`config.mk`:
```
export PLATFORM = ihp-sg13g2
export DESIGN_NAME = program_loader
export DESIGN_NICKNAME = d
export VERILOG_FILES = /design/src/rtl/program_loader.sv
export SDC_FILE = /design/constraint.sdc
export NUM_CORES = 1
export LEC_CHECK = 0
export ABC_AREA = 0
export BUFFER_PORTS_ARGS = -buffer_cell sg13g2_buf_4
export CORE_ASPECT_RATIO = 1.25
export CORE_MARGIN = 18
export CORE_UTILIZATION = 45
export DETAILED_ROUTE_END_ITERATION = 6
export SLEW_MARGIN = 20
export SYNTH_ARGS = -nofsm -noshare
export SYNTH_HDL_FRONTEND = slang
export SYNTH_SLANG_ARGS = --single-unit
```
`constraint.sdc`:
```
create_clock -name clk -period 3.1 [get_ports clk]
set_input_delay 0 -clock clk [delete_from_list [all_inputs] [get_ports clk]]
set_output_delay 0 -clock clk [all_outputs]
set_load 0.05 [all_outputs]
```
`src/rtl/program_loader.sv`:
```
// program_loader: framed byte-stream boot loader that fills CPU instruction memory,
// holding the CPU halted until a frame's checksum passes.
module program_loader #(
    parameter int         ADDR_W   = 11,
    parameter logic [7:0] HEADER   = 8'hA5,
    parameter int         TIMEOUT  = 50000,
    parameter bit         AUTO_RUN = 1'b1
) (
    input  logic              clk,
    input  logic              reset,
    input  logic [7:0]        rx_data,
    input  logic              rx_valid,
    output logic [31:0]       w_instruction,
    output logic              w_enable,
    output logic [ADDR_W-1:0] w_adrs,
    output logic              cpu_en,
    output logic              busy,
    output logic              done,
    output logic              error
);
    localparam int TW = $clog2(TIMEOUT + 1);

    typedef enum logic [3:0] {IDLE, ADDR_HI, ADDR_LO, CNT_HI, CNT_LO, DATA, CHECK, RUN, ERROR} state_t;

    state_t            state, state_n;
    logic [7:0]        hi, chk;
    logic [15:0]       cnt, cnt_word;
    logic [23:0]       word;
    logic [1:0]        idx;
    logic [ADDR_W-1:0] adr;
    logic [TW-1:0]     timer;
    logic              start, timeout;

    assign busy     = state inside {ADDR_HI, ADDR_LO, CNT_HI, CNT_LO, DATA, CHECK};
    assign cpu_en   = state == RUN;
    assign error    = state == ERROR;
    assign cnt_word = {hi, rx_data};
    assign start    = rx_valid && rx_data == HEADER && state inside {IDLE, RUN, ERROR};
    assign timeout  = busy && !rx_valid && timer == TW'(TIMEOUT - 1);

    always_ff @(posedge clk or posedge reset) begin
        if (reset) state <= IDLE;
        else state <= state_n;
    end

    always_comb begin
        state_n = state;
        if (timeout) state_n = ERROR;
        else if (start) state_n = ADDR_HI;
        else if (rx_valid)
            case (state)
                ADDR_HI: state_n = ADDR_LO;
                ADDR_LO: state_n = CNT_HI;
                CNT_HI:  state_n = CNT_LO;
                CNT_LO:  state_n = {16'd0, cnt_word} > (32'd1 << ADDR_W) ? ERROR : cnt_word == 16'd0 ? CHECK : DATA;
                DATA:    state_n = idx == 2'd3 && cnt == 16'd1 ? CHECK : DATA;
                CHECK:   state_n = chk != rx_data ? ERROR : AUTO_RUN ? RUN : IDLE;
                default: state_n = state;
            endcase
    end

    always_ff @(posedge clk or posedge reset) begin
        if (reset) begin
            w_instruction <= '0;
            w_enable      <= 1'b0;
            w_adrs        <= '0;
            done          <= 1'b0;
            hi            <= '0;
            chk           <= '0;
            cnt           <= '0;
            word          <= '0;
            idx           <= '0;
            adr           <= '0;
            timer         <= '0;
        end else begin
            w_enable <= 1'b0;
            timer    <= rx_valid || !busy ? '0 : timer + TW'(1);
            if (start) begin
                chk  <= '0;
                done <= 1'b0;
                idx  <= '0;
            end else if (rx_valid && busy) begin
                // CHK also folds into chk here; it is cleared again at the next header
                chk <= chk ^ rx_data;
                case (state)
                    ADDR_HI, CNT_HI: hi <= rx_data;
                    ADDR_LO: adr <= ADDR_W'(cnt_word);
                    CNT_LO:  cnt <= cnt_word;
                    DATA: begin
                        word <= {word[15:0], rx_data};
                        idx  <= idx + 2'd1;
                        if (idx == 2'd3) begin
                            w_instruction <= {word, rx_data};
                            w_adrs        <= adr;
                            w_enable      <= 1'b1;
                            adr           <= adr + ADDR_W'(1);
                            cnt           <= cnt - 16'd1;
                        end
                    end
                    CHECK:   done <= chk == rx_data;
                    default: ;
                endcase
            end
        end
    end
endmodule

```
; Yosys cells after proc, flatten, opt, wreduce, memory -nomap -nowiden
; Index checks and enable logic that the tools add are counted.
[totals]
output_inout_bits = 48
word_cells = 88
input_bits = 11
regBits = 134
[classes]
n_reduce_logical = 29
n_eq_ne = 15
bitwise = 2
addsub = 4
n_mux = 25
magnitude_cmp = 1
[op_table]
columns = op, count
row1 = $mux 16, 2
row2 = $pmux 16 s2, 1
row3 = $pmux 4 s6, 1
row4 = $pmux 11 s2, 1
row5 = $mux 4, 5
row6 = $add 16x1->16 const B, 1
row7 = $eq 16x1->1 const B, 1
row8 = $eq 16x16->1 const B, 1
row9 = $eq 4x3->1 const B, 4
row10 = $gt 16x12->1 const B, 1
row11 = $logic_not 16->1, 1
row12 = $mux 8, 2
row13 = $sub 16x1->16 const B, 1
row14 = $reduce_and 4->1, 3
row15 = $add 11x1->11 const B, 1
row16 = $mux 11, 1
row17 = $mux 2, 5
row18 = $reduce_bool 2->1, 5
row19 = $eq 4x2->1 const B, 2
row20 = $eq 8x8->1, 1
row21 = $eq 8x8->1 const B, 1
row22 = $ne 8x8->1, 1
row23 = $reduce_bool 8->1, 1
row24 = $xor 8x8->8, 1
row25 = other kinds (16), 32

; Logic depth before layout (Yosys ltp)
; Gate-level depths: netlist of the first run.
[logic_depth]
depth_word = 7
depth_mapped = 10
mapped_depth_nobuf = 5

; Worst setup path before layout of the first run
; Ideal clock, no wire load.
[synth_timing]
kind = reg-to-reg
from = reg state[1]
to = reg timer[10]
t_required_ps = 2978
stages_incl_launch_ff = 8
setup_ps = 122
synth_period_minus_slack_ps = 1475
path_buffers = 3
slack_ps = 1625
arrival_ps = 1352
path_cell_list = dfrbpq_1 and3_1 buf_1 nor3_1 nand2b_1 buf_1 buf_1 nor2_1
[synth_via]
elab_chain_len = 5
elab_cells_between_ends = 10
classes_between = 6 x eq/ne / 1 x mux / 3 x reduce/logical
[synth_rtl]
columns = item, line
row1 = start: declaration, 25  ; state_t state, state_n;
row2 = start signal: assignment, 43  ; else state <= state_n;
row3 = $eq 4x1->1 (tied with other cells), 34  ; assign busy = state inside {ADDR_HI, ADDR_LO, CNT_HI, CNT_LO, DATA, CHECK};
row4 = $reduce_bool 6->1 *, 34
row5 = net busy, 17  ; output logic busy,
row6 = $logic_not 1->1 *, 77  ; timer <= rx_valid || !busy ? '0 : timer + TW'(1);
row7 = $logic_or 1x1->1 *, 77
row8 = $mux 16 *, 77
row9 = end signal: assignment, 77
row10 = end: declaration, 31  ; logic [TW-1:0] timer;
; Mark *: on every way through the listed nets, which the timed path passes. The rest lies on a longest branch.
; A chain may end at the register's enable or synchronous reset.

; Worst setup path in the final report of the first run
[layout_timing]
from = reg state[1]
to = reg w_instruction[1]
[layout_via]
elab_chain_len = 5
elab_cells_between_ends = 15
classes_between = 8 x eq/ne / 1 x bitwise / 6 x reduce/logical
[layout_rtl]
columns = item, line
row1 = $eq 4x3->1 (tied with other cells), 38  ; assign start = rx_valid && rx_data == HEADER && state inside {IDLE, RUN, ERROR};
row2 = $reduce_bool 3->1, 38
row3 = $logic_and 1x1->1, 38
row4 = $not 1->1 (no line), -
row5 = $reduce_and 4->1 (no line) *, -
row6 = end signal: assignment, 93  ; w_instruction <= {word, rx_data};
row7 = end: declaration, 13  ; output logic [31:0] w_instruction,
; Mark *: on every way between the ends. The rest lies on a longest branch, timed or not.

==> impl_metrics.ini, run 1 <==
[sta]
worst_slew_pin_slew_ps = 345.4
period_share_pct = 59.30
grt_setup_unrepaired = false
period_minus_slack_ps = 1838
tns_ps = 0
relSlewSlack_pct = 86.22
finClkSkew_ps = 5.839
drv_fanout = 1
setup_viol = 0
hold_viol = 0
fmax_ghz = 0.5440
slew_viol_final = 0

[floorplan]
core_area_mm2 = 0.02575
taps = 0
die_x_um = 181.5
start_util_pct = 46.23
io_pins = 59
die-area_mm2 = 0.03954
dieHeight_um = 217.9
num_rows = 47

[synth]
synth_top_area_cell = dfrbpq_1
yosysWarnings = 1
ys_ff_latch = 134
synthCells = 604
post-synth-top-count-cell = dfrbpq_1
yosysSeqAreaShare_pct = 55.14
synthesis.nets = 615
synth_area_leaders = dfrbpq_1, mux2_1, o21ai_1
avgSynthCellArea_um2 = 19.71
yosys-top-cells-count = dfrbpq_1, mux2_1, o21ai_1, nor2_1, nand2_1
synth_ff_type = dfrbpq_1
ys_types = 34
synth_top_area_share_pct = 55.14
synth_area_mm2 = 0.01191

[cells_and_area]
final_core_util_pct = 55.42
n_antenna_cell = 0
area_growth_pct = 19.89
drive_gt1_share_pct = 15.47
num-fill-cells = 1315
seqCellArea_mm2 = 0.006565
nets = 744
fin_cells = 737
multi_input_comb_area_mm2 = 0.004647

[route]
avgRoutedWirePerCell_um = 28.99
totalWireLength_um = 21360
via_per_inst = 6.674
ant_nets = 0
drtPass1Iterations = 4
drc = 0
dr.first_iter.drc_count = 277
num_vias = 4919

[clocking]
numCtsBuffers = 49
holdBufCountCts = 10
post-cts-setup-buffers = 0
cts.sinks = 134
clock_latency_ps = 360
clkSlewWorstSetupHoldPaths_ps = 30
ctsResizeCount = 0
clockBufferDepth = 3
cts.htree.levels = 5
cts_tree = built
ctsRootBufferMaster = buf_8

[worst_setup_path]
cp_max_fo = 8
crit_chain = buf_1 > and3_1 > nor3_2 > nand3_1 > nor2_2 > buf_1 > buf_1 > mux2_1
reg2reg_slack_ps = 1260
worstPathRequired_ps = 3340
cpLargestDelayFamily = buffers and inverters
crit_cells = 8
end_kind = flip-flop
critPathMostFrequentCell = buf_1
slowest_stage = buf_1
start_kind = flip-flop
r2r_end = w_instruction[1]
r2r_start = state[1]
path_buf_inv = 3
slowest_delay_ps = 270
path_class = reg -> reg
crit_arrival_ps = 2080
reg2regPathDepth = 8

[global_route]
grt_pass1_wl_um = 34080
grt_max_degree = 17
grt_usage_pct = 7.340
grt_pass1_vias = 5055
overflow = 0
antenna_found_initial = 0

[placement]
hpwl_um = 15530
port_buffers = 58
dp_cells = 672
routabilityCongestion = 0.4974

[worst_hold_path]
min_to = w_instruction[5]
hp-class = in -> reg
hp-start = rx_data[5]
min_path_cells = 3

[outcome]
violations = max-fanout violations
status = complete, but fails checks

[power]
vdd_drop_max_mv = 13.91
cellLeakagePower_nw = 832.5
p_per_area_mw_per_mm2 = 433.3

[run]
cap_violations = 0
## cells by family after synthesis
kind of cell,Yosys count,share of synthesized area [%]
and+or+nand+nor,191,14.97
DFF,134,55.14
AOI/OAI and AO/OA,105,8.605
muxes,75,11.43
buffers and inverters,66,5.837
xor gates and xnor gates,33,4.023
## area by class of cell
type / count / area share (%)
Sequential cell: 134 / 45.99
Multi-Input combinational cell: 404 / 32.55
Timing Repair Buffer: 127 / 10.04
Inverter: 17 / 0.6483
Clock inverter: 6 / 0.2288
Clock buffer: 49 / 10.54
## per-layer routing
| layer | global-route usage (%) | vias to the layer above | wire [µm] |
|---|---|---|---|
| Metal1 | - | 2487 | - |
| Metal5 | 0 | - | 0 |
| Metal4 | 0.04525 | 0 | 596 |
| Metal2 | 19.36 | 2319 | 11480 |
| Metal3 | 10.95 | 113 | 9291 |
## cell usage in the layout (no fill, tap or decap), drive strengths merged
master | synthesis | final
o21ai | 47 | 47
and4 | 5 | 5
or2 | 12 | 12
inv | 17 | 23
xor2 | 17 | 17
nand3 | 14 | 14
a21oi | 32 | 32
nor4 | 12 | 12
nor2 | 47 | 47
nor3 | 12 | 12
buf | 49 | 166
dfrbpq | 134 | 134
nand2b | 9 | 9
nand3b | 5 | 5
nand4 | 16 | 16
mux2 | 75 | 75
a21o | 7 | 7
a221oi | 2 | 2
nand2 | 33 | 33
a22oi | 17 | 17
nor2b | 5 | 5
or4 | 4 | 4
xnor2 | 16 | 16
and3 | 5 | 5
or3 | 2 | 2
dlygate4sd3 | 0 | 10
and2 | 10 | 10
## sequential cells by signal (all words and copies together), names as in the netlist, 2 cells and up
register / cells
adr: 11
w_adrs: 11
hi: 8
chk: 8
timer: 16
idx: 2
state: 4
w_instruction: 32
word: 24
cnt: 16
## power breakdown
group,switching [mW],total (mW),internal [mW]
Combinational,0.530,0.927,0.398
Sequential,0.242,3.07,2.83
Clock,0.650,2.18,1.53
## worst register-to-register path, stage delays in order (launching register included)
cell	delay, ps
dfrbpq_1	230
buf_1	150
and3_1	130
nor3_2	190
nand3_1	190
nor2_2	120
buf_1	210
buf_1	270
mux2_1	220
## worst max path at each step
stage | from | endpoint | slack, ps
finish | state[1] | w_instruction[1] | 1260
detailed placement | state[1] | w_instruction[2] | 1290
global route | state[1] | w_instruction[1] | 1140
CTS | state[1] | w_instruction[1] | 1260
global placement | state[1] | w_instruction[1] | 1360
floorplan | reset | adr[0] | 600
## per-stage QoR
stage	total power [mW]	setup WS (ps)	area (µm²)	hold slack (ps)
final	6.185	1262	14270	236.7
after global routing	6.423	1138	14270	219.3
after CTS	6.199	1260	14270	203.8
after detailed placement	4.000	1290	12570	210.7
after global placement	3.959	1362	12570	198.7
after floorplan	3.753	603.0	11910	234.1
Power figures use the tool's default switching activity.
==> run 2: changes to the inputs <==
ABC_AREA = 1   (was 0)
PLACE_DENSITY = 0.68   (was not set)
clock period = 1.5 ns   (was 3.1 ns; I/O delays follow)
==> run 2 against run 1 <==
Against the previous run:
- the run still ends with max-fanout violations unresolved
- largest cell class unchanged
- sequential cell count unchanged
- critical path type unchanged
- clock skew grew 2.6 ps
- synthesized cell count grew 18%
- cell area rose by 1.2%
- sequential share of layout area fell by 0.47 points
- clock-buffer cell count stayed put
==> impl_metrics.ini, run 2 <==
[floorplan]
die_x_um = 177.7
core_area_mm2 = 0.02454
taps = 0
start_util_pct = 46.01
io_pins = 59
dieHeight_um = 213.1
num_rows = 46
die-area_mm2 = 0.03786

[power]
cellLeakagePower_nw = 741.6
clockPowerShare_pct = 48.3
switching_power_mw = 1.377
total_power_mw = 9.215
p_seq_share_pct = 50.2
p_per_area_mw_per_mm2 = 638.1
p_sw_share_pct = 14.95
internal_power_mw = 7.837
vdd_drop_max_mv = 6.588
comb_power_share_pct = 1.5

[clocking]
cts_tree = built
clock_latency_ps = 360
cts.htree.levels = 5
numCtsBuffers = 49
ctsRootBufferMaster = buf_8
clockBufferDepth = 3
clkSlewWorstSetupHoldPaths_ps = 20
cts.sinks = 134

[sta]
period_share_pct = 93.61
tns_ps = 0
whs_ps = 215.2
period_minus_slack_ps = 1404
drv_fanout = 1
grt_setup_unrepaired = true
setup_viol = 0
finClkSkew_ps = 8.408
hold_viol = 0
worst_slew_pin_slew_ps = 237.1
slew_viol_final = 0
relSlewSlack_pct = 90.55
fmax_ghz = 0.7122

[route]
ant_nets = 0
num_vias = 5373
drc = 0
avgRoutedWirePerCell_um = 23.64
via_per_inst = 5.957
totalWireLength_um = 21320
drtPass1Iterations = 4
dr.first_iter.drc_count = 412

[outcome]
violations = max-fanout violations
status = complete, but fails checks

[global_route]
antenna_found_initial = 0
metal2_usage_pct = 20.11
top_usage_layer = Metal2
use_metal3_pct = 11.53
grt_max_degree = 17
grt_usage_pct = 7.695
grt_pass1_vias = 5298
grt_pass1_wl_um = 34120
grtUsagemetal4_pct = 0.07117
overflow = 0

[synth]
ys_types = 28
synthesis.nets = 723
yosysWarnings = 1
synthCells = 712
synth_area_mm2 = 0.01129
synth_area_leaders = dfrbpq_1, o21ai_1, nand2_1
post-synth-top-count-cell = dfrbpq_1
yosysSeqAreaShare_pct = 58.15
synth_top_area_share_pct = 58.15
avgSynthCellArea_um2 = 15.86
synth_ff_type = dfrbpq_1
ys_ff_latch = 134
synth_top_area_cell = dfrbpq_1
yosys-top-cells-count = dfrbpq_1, nand2_1, o21ai_1, inv_1, nor2_1

[placement]
hpwl_um = 15600
routabilityCongestion = 0.4689
port_buffers = 58

[worst_setup_path]
path_class = reg -> reg
end_kind = flip-flop
crit_arrival_ps = 1650
cp_max_fo = 8
slowest_delay_ps = 240
start_kind = flip-flop
critPathMostFrequentCell = nor2_2
worstPathRequired_ps = 1740
crit_chain = nor2_1 > o21ai_1 > nand2_2 > nor2_2 > inv_2 > nor2_2 > buf_8 > buf_2 > buf_4 > buf_1 > a21oi_1
slowest_stage = dfrbpq_1

[worst_hold_path]
hp-class = in -> reg

[cells_and_area]
n_antenna_cell = 0
final_cell_mix = dfrbpq_1, o21ai_1, inv_1
drive_gt1_share_pct = 19.40
num-fill-cells = 1264
top_regs = w_instruction: 32 flops, word: 24 flops
final_common_cell = dfrbpq_1
registers.top_by_ff_count = w_instruction
area_growth_pct = 27.92
final_core_util_pct = 58.85
nets = 909
largest_reg_flops = 32

[run]
cap_violations = 0
-- run 2: changes by cell type in the layout (fill, tap and decap cells not counted), sizes merged, moves of 9 or more --
cell / before / now
inv: 23 / 113
mux2: 75 / 1
a21oi: 32 / 46
or2: 12 / 0
nand4: 16 / 7
o21ai: 47 / 104
nor3: 12 / 27
buf: 166 / 204
xor2: 17 / 8
xnor2: 16 / 1
nand2: 33 / 110
nor2: 47 / 77
-- run 2: area by class of cell --
type	count	area (µm²)	area share, %
sequential	134	6574	45.52
multi-input combinational	441	3941	27.29
timing repair buffer	165	1776	12.30
clock buffer	49	1504	10.42
inverter	107	613.3	4.247
clock inverter	6	32.66	0.2262
-- run 2: logic make-up after synthesis --
| group | count (synthesis) | synth area share, % |
|---|---|---|
| DFF | 134 | 58.15 |
| and+or+nand+nor | 268 | 19.35 |
| xor gates and xnor gates | 9 | 1.157 |
| AOI/OAI and AO/OA | 163 | 13.35 |
| buffers and inverters | 137 | 7.827 |
| muxes | 1 | 0.1607 |
-- run 2: per-stage QoR --
step	setup WS (ps)	instances	area (µm²)
5_1_grt	-30.33	902	14440
3_3_place_gp	67.02	820	12540
6_report	95.82	902	14440
2_1_floorplan	-99.13	712	11470
4_1_cts	8.941	886	14250
3_5_place_dp	-49.05	821	12540
-- run 2: metal layers --
| layer | routed length, µm | up-vias |
|---|---|---|
| Metal1 | - | 2803 |
| Metal2 | 11590 | 2427 |
| Metal3 | 8912 | 143 |
| Metal4 | 811 | 0 |
| Metal5 | 0 | - |
-- run 2: path summary, 6_finish.rpt --
| path | cells after the start | endpoint | from | slack, ps |
|---|---|---|---|---|
| worst min-delay path | 4 | word[3] | rx_data[3] | 220 |
| worst min register to register | 1 | timer[0] | timer[0] | 260 |
| max in group asynchronous | 5 | adr[2] | reset | 660 |
| worst max register to register | 11 | w_adrs[8] | state[1] | 100 |
| worst max-delay path | 11 | w_adrs[8] | state[1] | 100 |
| min in group asynchronous | 4 | hi[6] | reset | 360 |
-- run 2: what timing repair did --
item | in CTS | in global routing
setup endpoints to repair | 7 | 69
hold buffers | 10 | 0
cloned | 0 | 0
pin swaps | 1 | 14
endpoints found under the hold margin | 46 | 0
gates resized for setup | 3 | 23
setup buffers | 0 | 16
-- run 2: power by group through the flow --
stage	logic, mW	clock network (mW)	registers [mW]
floorplan	0.0603	0	4.67
global placement	0.117	0	4.66
detailed placement	0.119	0	4.66
CTS	0.137	4.49	4.62
global route	0.149	4.67	4.62
finish	0.135	4.45	4.63
-- run 2: worst max-delay path, delay by kind of cell (launching register included) --
family                 cells  cell delay [ps]
buffers and inverters      5              410
AOI/OAI and AO/OA          2              230
DFF                        1              240
and+or+nand+nor            4              400
